## config.mk

```make
export PLATFORM = asap7
export DESIGN_NAME = main_store_flat
export DESIGN_NICKNAME = d
export VERILOG_FILES = /design/src/rtl/main_store_if.sv /design/src/rtl/main_store.sv /design/src/flat_wrapper.sv
export SDC_FILE = /design/constraint.sdc
export NUM_CORES = 1
export LEC_CHECK = 0
export BUFFER_PORTS_ARGS = -buffer_cell BUFx4_ASAP7_75t_R
export CAP_MARGIN = 10
export CORE_UTILIZATION = 55
export CORNER = BC
export CTS_CLUSTER_DIAMETER = 8
export DETAILED_ROUTE_END_ITERATION = 16
export HOLD_SLACK_MARGIN = 6.0
export PLACE_DENSITY = 0.73
export SLEW_MARGIN = 0
export SYNTH_ARGS = -nofsm -noshare
export SYNTH_HDL_FRONTEND = slang
export SYNTH_SLANG_ARGS = --single-unit
```

## constraint.sdc

```tcl
# times in ps, capacitances in fF
create_clock -name w_CLK -period 340 [get_ports w_CLK]
set_input_delay 17 -clock w_CLK [delete_from_list [all_inputs] [get_ports w_CLK]]
set_output_delay 17 -clock w_CLK [all_outputs]
set_load 2 [all_outputs]
```

## src/rtl/main_store_if.sv

```systemverilog
// Beat-level bus for main_store: strobe, line address, write enable, and serial data in both directions.
interface main_store_if #(
  parameter int ADDR_BITS = 5
);
  logic                 w_XTB;
  logic [ADDR_BITS-1:0] b_LINE_ADDR;
  logic                 w_S_WRITE_EN;
  logic                 w_S_DATA_IN;
  logic                 w_S_DATA_OUT;
  logic                 w_S_BUSY;

  modport master (
    output w_XTB, b_LINE_ADDR, w_S_WRITE_EN, w_S_DATA_IN,
    input  w_S_DATA_OUT, w_S_BUSY
  );

  modport slave (
    input  w_XTB, b_LINE_ADDR, w_S_WRITE_EN, w_S_DATA_IN,
    output w_S_DATA_OUT, w_S_BUSY
  );
endinterface

```

## src/rtl/main_store.sv

```systemverilog
// Serial line store: bit-serial beat access to LINES words of INSTR_BITS bits.
// Define MAIN_STORE_CLEAR_EN to make reset clear every line; otherwise the store survives reset.
//
// state   | meaning
// IDLE    | no beat in progress, output low
// BITS    | streaming read bits out, sampling write bits in
// FLYBACK | post-beat dead time, output low, busy high
module main_store #(
  parameter int INSTR_BITS   = 20,
  parameter int FLYBACK_TIME = 4,
  parameter int LINES        = 32
) (
  input  logic           w_CLK,
  input  logic           w_RST_N,
  main_store_if.slave    bus
);
  localparam int ADDR_BITS = $clog2(LINES);
  localparam int CNT_BITS  = $clog2(INSTR_BITS + FLYBACK_TIME + 1);
  localparam logic [CNT_BITS-1:0] CNT_ONE  = CNT_BITS'(1);
  localparam logic [CNT_BITS-1:0] CNT_LAST = CNT_BITS'(INSTR_BITS);
  localparam logic [CNT_BITS-1:0] CNT_END  = CNT_BITS'(INSTR_BITS + FLYBACK_TIME);

  typedef enum logic [1:0] {IDLE, BITS, FLYBACK} state_t;

  state_t                 state_q;
  logic [CNT_BITS-1:0]    cnt_q;
  logic [ADDR_BITS-1:0]   addr_q;
  logic                   we_q;
  logic [INSTR_BITS-1:0]  rd_q;
  logic [INSTR_BITS-1:0]  wr_q;
  logic                   dout_q;
  logic                   busy_q;
  logic [INSTR_BITS-1:0]  mem_q [LINES];

  logic                   commit;
  logic [INSTR_BITS-1:0]  commit_word;

  // The last write bit arrives on the commit edge itself, so it bypasses wr_q.
  assign commit      = (state_q == BITS) && (cnt_q == CNT_LAST) && we_q;
  assign commit_word = {bus.w_S_DATA_IN, wr_q[INSTR_BITS-2:0]};

  assign bus.w_S_DATA_OUT = dout_q;
  assign bus.w_S_BUSY     = busy_q;

  always_ff @(posedge w_CLK or negedge w_RST_N) begin
    if (!w_RST_N) begin
      state_q <= IDLE;
      cnt_q   <= '0;
      addr_q  <= '0;
      we_q    <= 1'b0;
      rd_q    <= '0;
      wr_q    <= '0;
      dout_q  <= 1'b0;
      busy_q  <= 1'b0;
    end else if (bus.w_XTB) begin
      // Snapshot the whole line so a same-beat write cannot disturb the read stream.
      state_q <= BITS;
      cnt_q   <= CNT_ONE;
      addr_q  <= bus.b_LINE_ADDR;
      we_q    <= bus.w_S_WRITE_EN;
      rd_q    <= mem_q[bus.b_LINE_ADDR];
      dout_q  <= mem_q[bus.b_LINE_ADDR][0];
      busy_q  <= 1'b1;
    end else begin
      case (state_q)
        IDLE: begin
          dout_q <= 1'b0;
          busy_q <= 1'b0;
        end
        BITS: begin
          wr_q[cnt_q - CNT_ONE] <= bus.w_S_DATA_IN;
          cnt_q                 <= cnt_q + CNT_ONE;
          if (cnt_q == CNT_LAST) begin
            state_q <= FLYBACK;
            dout_q  <= 1'b0;
          end else begin
            dout_q  <= rd_q[cnt_q];
          end
        end
        FLYBACK: begin
          dout_q <= 1'b0;
          if (cnt_q == CNT_END) begin
            state_q <= IDLE;
            cnt_q   <= '0;
            we_q    <= 1'b0;
            busy_q  <= 1'b0;
          end else begin
            cnt_q   <= cnt_q + CNT_ONE;
          end
        end
        default: begin
          state_q <= IDLE;
          dout_q  <= 1'b0;
          busy_q  <= 1'b0;
        end
      endcase
    end
  end

`ifdef MAIN_STORE_CLEAR_EN
  always_ff @(posedge w_CLK or negedge w_RST_N) begin
    if (!w_RST_N) begin
      for (int i = 0; i < LINES; i++) mem_q[i] <= '0;
    end else if (commit) begin
      mem_q[addr_q] <= commit_word;
    end
  end
`else
  always_ff @(posedge w_CLK) begin
    if (commit) mem_q[addr_q] <= commit_word;
  end
`endif

endmodule

```

## src/flat_wrapper.sv

```systemverilog
// flat-port wrapper written by rule: the top's interface ports become plain ports
module main_store_flat 
#(
  parameter int INSTR_BITS   = 20,
  parameter int FLYBACK_TIME = 4,
  parameter int LINES        = 32
)
  (w_CLK, w_RST_N, bus_w_XTB, bus_b_LINE_ADDR, bus_w_S_WRITE_EN, bus_w_S_DATA_IN, bus_w_S_DATA_OUT, bus_w_S_BUSY);
  main_store_if #(.ADDR_BITS(5)) bus_i ();
  input  logic w_CLK;
  input  logic w_RST_N;
  input wire logic [$bits(bus_i.w_XTB)-1:0] bus_w_XTB;
  input wire logic [$bits(bus_i.b_LINE_ADDR)-1:0] bus_b_LINE_ADDR;
  input wire logic [$bits(bus_i.w_S_WRITE_EN)-1:0] bus_w_S_WRITE_EN;
  input wire logic [$bits(bus_i.w_S_DATA_IN)-1:0] bus_w_S_DATA_IN;
  output wire logic [$bits(bus_i.w_S_DATA_OUT)-1:0] bus_w_S_DATA_OUT;
  output wire logic [$bits(bus_i.w_S_BUSY)-1:0] bus_w_S_BUSY;
  assign bus_i.w_XTB = bus_w_XTB;
  assign bus_i.b_LINE_ADDR = bus_b_LINE_ADDR;
  assign bus_i.w_S_WRITE_EN = bus_w_S_WRITE_EN;
  assign bus_i.w_S_DATA_IN = bus_w_S_DATA_IN;
  assign bus_w_S_DATA_OUT = bus_i.w_S_DATA_OUT;
  assign bus_w_S_BUSY = bus_i.w_S_BUSY;
  main_store #(.INSTR_BITS(INSTR_BITS), .FLYBACK_TIME(FLYBACK_TIME), .LINES(LINES)) u_core (.w_CLK(w_CLK), .w_RST_N(w_RST_N), .bus(bus_i));
endmodule
```

==> impl_metrics.csv, run 1 <==
group,metric,value,unit
yosys,ys_types,35,
setup_path,r2r_start,"u_core.cnt_q[2]",
timing,max_freq,3286,MHz
setup_path,cp_max_fo,16,
clock_tree,clkLatencyLatePin,79,ps
outcome,status,"complete, no violations",
place,place_ws,42.37,ps
layout,final_cell_area,509.2,µm²
layout,syn_to_final_growth,3.663,%
timing,period_minus_slack,304.3,ps
grt,grt-ovfl-total,0,
timing,tns,0,ps
layout,multiInputGateArea,245.1,µm²
clock_tree,cts.sinks,694,
die,die_area,1017,µm²
layout,antennaDiodeCount,0,
routing,routedWlPerCell,2.742,µm
clock_tree,clk_path_buf_depth,3,
die,placementRows,110,
routing,drt_iter0_drc,861,
setup_path,worstPathCellList,"OR4x1, OR5x1, NOR2x1, BUFx6f, NAND2x1, OA21x2",
setup_path,worstSetupStartpointType,"flip-flop",
power,p_leak,360.5,nW
routing,via_count,32103,
clock_tree,cts_setup_buffers,0,
power,ir_drop,6.322,mV
hold_path,min_path_type,"in -> async",
yosys,yosysSeqAreaShare,0.4216,
timing,relSlewSlack,0.3360,
setup_path,crit_arrival,373,ps
grt,grt_pass1_vias,27525,
timing,whs,10.82,ps
routing,wirelength,10860,µm
run,max-cap-violations,0,
layout,n_fill_cell,4525,
die,core_area,885.3,µm²
setup_path,crit_type,"reg -> reg",
timing,grt_setup_unrepaired,"no",
routing,ant_nets,0,
layout,final_layout_size_suffix_gt1_frac,0.3700,
place,post_dp_cell_area,486.9,µm²
power,power.total,0.006660,W
place,io_buffers,11,
timing,setup_viol,0,
setup_path,critical_path_buf_inv_count,1,
grt,grt_pass1_wl,16080,µm
clock_tree,clk_pin_slew_worst_paths,14,ps
setup_path,critPathTopFamily,"simple AND/OR/NAND/NOR gates",
timing,setup_ws,35.70,ps
yosys,ys_seq_elements,694,
die,die_w,31.89,µm
die,io-pin-count,12,
clock_tree,htreeDepth,2,
clock_tree,cts_resized,0,
layout,seq_area,207.1,µm²
yosys,synth_cells,3758,
timing,fin_crit_sh,0.8950,
place,dp_hpwl,7095,µm
setup_path,slowest_delay,69,ps
yosys,synthesis.area,491.2,µm²
die,start_util,0.5549,
setup_path,required,408,ps
routing,viasPerCell,8.103,
timing,maxSlewViolCount,0,
timing,finalClockSkew,9.927,ps
routing,firstDrtPassIters,4,
yosys,syn_area_per_cell,0.1307,µm²
routing,post-route-drc-count,0,
timing,hold_viol,0,
clock_tree,numCtsBuffers,43,
setup_path,crit_start,"u_core.cnt_q[2]",
die,dieHeight,31.89,µm
setup_path,crit_path_end_kind,"flip-flop",
setup_path,critPathSlowestCell,"OR5x1",
place,gp_congestion,0.5996,
yosys,ys_warn_count,1,
layout,fin_nets,3662,
power,p_per_area,13080,nW/µm²
grt,track_usage,0.1270,
clock_tree,cts_hold_buf,20,
clock_tree,cts_tree,"built",
grt,grt_max_degree,88,
timing,worstMarginPinSlew,212.5,ps
clock_tree,clockRootBuffer,"BUFx8",
==> kinds of logic (layout without fill, tap and decap cells) <==
logic type	after synthesis	count (layout)	share of synthesized area
xor gates and xnor gates	2	2	0.0006530
DFF	694	694	0.4216
AOI/OAI and AO/OA	1205	1205	0.2703
other	1	54	0.00008904
and+or+nand+nor	1249	1249	0.2280
buffers and inverters	607	482	0.07939
==> final timing paths <==
kind                       depth (start not counted)                       to  slack [ps]
min reg2reg                                        1      u_core.mem_q[21][6]          36
min in group w_CLK                                 6              u_core.we_q          12
min                                                4  u_core.bus.w_S_DATA_OUT          11
max                                                6      u_core.mem_q[26][2]          36
max reg2reg                                        6      u_core.mem_q[26][2]          36
max in group asynchronous                          4           u_core.rd_q[3]         275
==> stage by stage <==
step / instances / util
after detailed placement: 3863 / 0.5500
after global placement: 3863 / 0.5500
after CTS: 3962 / 0.5752
final: 3962 / 0.5752
after floorplan: 3811 / -
after global routing: 3962 / 0.5752
==> metal layers <==
metal / wire length [µm] / track usage / part of all wire
M2: 4139 / 0.3099 / 0.38
M3: 5327 / 0.2611 / 0.49
M4: 1257 / 0.03270 / 0.12
M5: 139 / 0.01390 / 0.013
M6: 0 / 0 / 0
M7: 0 / 0 / 0
==> Yosys cell counts, drive strengths merged <==
| cell type | instances | area share |
|---|---|---|
| AND3 | 31 | 0.0055 |
| NAND2 | 457 | 0.081 |
| OAI21 | 85 | 0.020 |
| AOI21 | 410 | 0.097 |
| OR4 | 8 | 0.0017 |
| OR5 | 5 | 0.0012 |
| NOR2 | 48 | 0.011 |
| DFFASRHQN | 54 | 0.042 |
| XNOR2 | 2 | 0.00065 |
| OA21 | 301 | 0.063 |
| OR3 | 128 | 0.023 |
| OA211 | 244 | 0.058 |
| AND5 | 1 | 0.00024 |
| INV | 258 | 0.023 |
| OA33 | 4 | 0.0012 |
| AO32 | 19 | 0.0045 |
| AND2 | 531 | 0.097 |
| AO21 | 131 | 0.023 |
| AO22 | 1 | 0.00027 |
| AOI211 | 1 | 0.00036 |
| TIEHI | 1 | 0.000089 |
| OR2 | 37 | 0.0066 |
| AO221 | 8 | 0.0024 |
| BUF | 349 | 0.056 |
| AO33 | 1 | 0.00030 |
| AND4 | 3 | 0.00062 |
| DFFHQN | 640 | 0.38 |
==> worst min-delay path: cells and delay by family <==
family,cells,cell delay [ps]
buf+inv,4,98
==> power breakdown <==
| group | internal [W] | switching (W) |
|---|---|---|
| sequential | 0.00308 | 0.0000926 |
| clock | 0.00142 | 0.00126 |
| combinational | 0.000267 | 0.000547 |
==> cell type report <==
class / count / area share
Multi-Input combinational cell: 2456 / 0.4813
Sequential cell: 694 / 0.4067
Clock buffer: 58 / 0.03210
Timing Repair Buffer: 145 / 0.02817
Inverter: 258 / 0.02236
Tap cell: 276 / 0.01580
Clock inverter: 21 / 0.008933
Tie cell: 54 / 0.004638
==> cell usage in the layout, fill, tap and decap left out, types with 39 or more instances in the layout <==
master / Yosys / layout
DFFHQNx1: 640 / 640
OAI21x1: 85 / 85
OA21x2: 301 / 301
AO21x1: 131 / 131
INVx1: 257 / 255
BUFx3: 51 / 90
BUFx16f: 0 / 39
DFFASRHQNx1: 54 / 54
NAND2x1: 457 / 457
TIEHIx1: 1 / 54
OR3x1: 128 / 128
OA211x2: 244 / 244
AND2x2: 507 / 507
AOI21x1: 410 / 410
==> registers in the layout, summed over array words and instances (netlist names) <==
signal and count:
u_core.rd_q 20, u_core.mem_q 640, u_core.wr_q 19, u_core.state_q 2
u_core.we_q 1, u_core.cnt_q 5, u_core.addr_q 5, u_core.bus.w_S_DATA_OUT 1
u_core.bus.w_S_BUSY 1
(Power assumes the default switching activity.)
==> run 2: changes to the inputs <==
Settings changed: CELL_PAD_IN_SITES_DETAIL_PLACEMENT set to 0, CELL_PAD_IN_SITES_GLOBAL_PLACEMENT set to 1, CORE_UTILIZATION 55 to 52, PLACE_DENSITY 0.73 to not set, PLACE_DENSITY_LB_ADDON set to 0.1, TNS_END_PERCENT set to 1.
==> run 2 against run 1 <==
Critical path depth is 1 lower; fmax rose by 1.7%; cell count is 0.56% higher; critical path type unchanged; hold slack worse by 10 ps; core utilization is 2.7 points lower; clock power is 6% higher.
==> impl_metrics.csv, run 2 (synthesis gave the netlist of run 1 again) <==
group,metric,value,unit
layout,final_layout_size_suffix_gt1_frac,0.3726,
setup_path,cp_max_fo,21,
grt,track_usage,0.1287,
layout,n_fill_cell,4764,
clock_tree,clockRootBuffer,"BUFx8",
timing,worstMarginPinSlew,244.5,ps
routing,post-route-drc-count,0,
timing,fin_crit_sh,0.8802,
hold_path,min_path_type,"in -> async",
setup_path,required,400,ps
setup_path,crit_path_end_kind,"flip-flop",
place,dp_hpwl,7804,µm
outcome,status,"complete, no violations",
timing,maxSlewViolCount,0,
die,die_w,32.74,µm
power,p_per_area,13340,nW/µm²
power,ir_drop,6.766,mV
layout,syn_to_final_growth,4.345,%
clock_tree,cts.sinks,694,
die,dieHeight,32.74,µm
layout,mostFrequentLayoutCells,"DFFHQNx1, AND2x2, NAND2x1",
timing,tns,0,ps
routing,wl_m2,4908,µm
grt,grt_pass1_wl,17160,µm
layout,top_regs,"u_core.mem_q: 640 flops, u_core.rd_q: 20 flops, u_core.wr_q: 19 flops",
clock_tree,cts_tree,"built",
place,io_buffers,11,
die,placementRows,113,
routing,dr_wl_m3,5605,µm
setup_path,worstSetupStartpointType,"flip-flop",
routing,routedWlPerCell,2.953,µm
setup_path,ff2ff_setup_slack,41,ps
layout,antennaDiodeCount,0,
grt,grt_max_degree,75,
power,p_leak,362.7,nW
die,io-pin-count,12,
setup_path,ff2ff_path_depth,5,
layout,layout_commonest_cell,"DFFHQNx1",
setup_path,crit_arrival,360,ps
grt,grt_pass1_vias,28422,
setup_path,r2r_start,"u_core.cnt_q[2]",
timing,setup_viol,0,
power,power.total,0.006837,W
routing,firstDrtPassIters,4,
timing,max_freq,3342,MHz
clock_tree,cts_resized,0,
routing,ant_nets,0,
layout,largest_reg_flops,640,
timing,relSlewSlack,0.2358,
place,post_dp_cell_area,487.9,µm²
clock_tree,clkLatencyLatePin,82,ps
setup_path,crit_type,"reg -> reg",
routing,m4_length,1066,µm
timing,finalClockSkew,11.02,ps
routing,drt_iter0_drc,728,
place,gp_congestion,0.5924,
die,core_area,935.8,µm²
clock_tree,htreeDepth,2,
timing,hold_viol,0,
timing,period_minus_slack,299.3,ps
timing,grt_setup_unrepaired,"no",
grt,grt-ovfl-total,0,
layout,largest-register,"u_core.mem_q",
routing,wirelength,11760,µm
routing,viasPerCell,8.263,
clock_tree,clk_path_buf_depth,3,
clock_tree,clk_pin_slew_worst_paths,15,ps
clock_tree,numCtsBuffers,46,
die,start_util,0.5249,
layout,final_cell_area,512.6,µm²
routing,via_count,32918,
clock_tree,cts_setup_buffers,0,
layout,fin_nets,3674,
run,max-cap-violations,0,
setup_path,rr_endpoint,"u_core.mem_q[25][16]",
die,die_area,1072,µm²
run 2: critical path, stage by stage (launching register included):
cell and delay [ps]:
DFFASRHQNx1 58, OR4x1 51, OR5x1 71, OR2x2 52, AND2x2 28, AOI21x1 9
run 2: area by class of cell:
type	instances	area, µm²	share of cell area
multi-input combinational	2456	245.1	0.4782
sequential	694	207.1	0.4040
clock buffer	59	17.39	0.03393
timing repair buffer	154	15.09	0.02944
inverter	258	11.39	0.02221
tap	283	8.252	0.01610
clock inverter	26	5.905	0.01152
tie	54	2.362	0.004608
run 2: power breakdown:
part           switching, W  total [W]  internal [W]
Combinational      0.000565   0.000832      0.000267
Sequential        0.0000836    0.00316       0.00308
Clock               0.00131    0.00284       0.00153
Total               0.00196    0.00684       0.00488
run 2: layer usage:
metal  up-vias  part of all wire  GRT usage
M7           -                 0          0
M6           2                 0          0
M5           4             0.015    0.01582
M4         149             0.091    0.02249
M3        1775              0.48     0.2572
M2       18810              0.42     0.3314
M1       12178                 -          -
run 2: what timing repair did:
action                                  in CTS  in global routing
hold endpoints to repair                   111                  0
endpoints found under the setup margin       0                  0
hold buffers                                19                  0
run 2: worst max path at each step:
stage / to / startpoint
final: u_core.mem_q[25][16] / u_core.cnt_q[2]
after global routing: u_core.mem_q[25][7] / u_core.cnt_q[3]
after CTS: u_core.mem_q[25][13] / u_core.cnt_q[3]
after detailed placement: u_core.mem_q[14][18] / u_core.cnt_q[3]
after global placement: u_core.bus.w_S_DATA_OUT / bus_b_LINE_ADDR[2]
after floorplan: u_core.mem_q[13][19] / u_core.cnt_q[3]
run 2: stage by stage:
stage                       util  instances  hold slack, ps  worst slack [ps]
after floorplan                -       3811         0.09650             91.58
after global placement    0.5214       3880           35.42             47.44
after detailed placement  0.5214       3880           35.83             47.39
after CTS                 0.5478       3984           7.253             47.27
after global routing      0.5478       3984           7.767             34.77
final                     0.5478       3984          0.6710             40.74
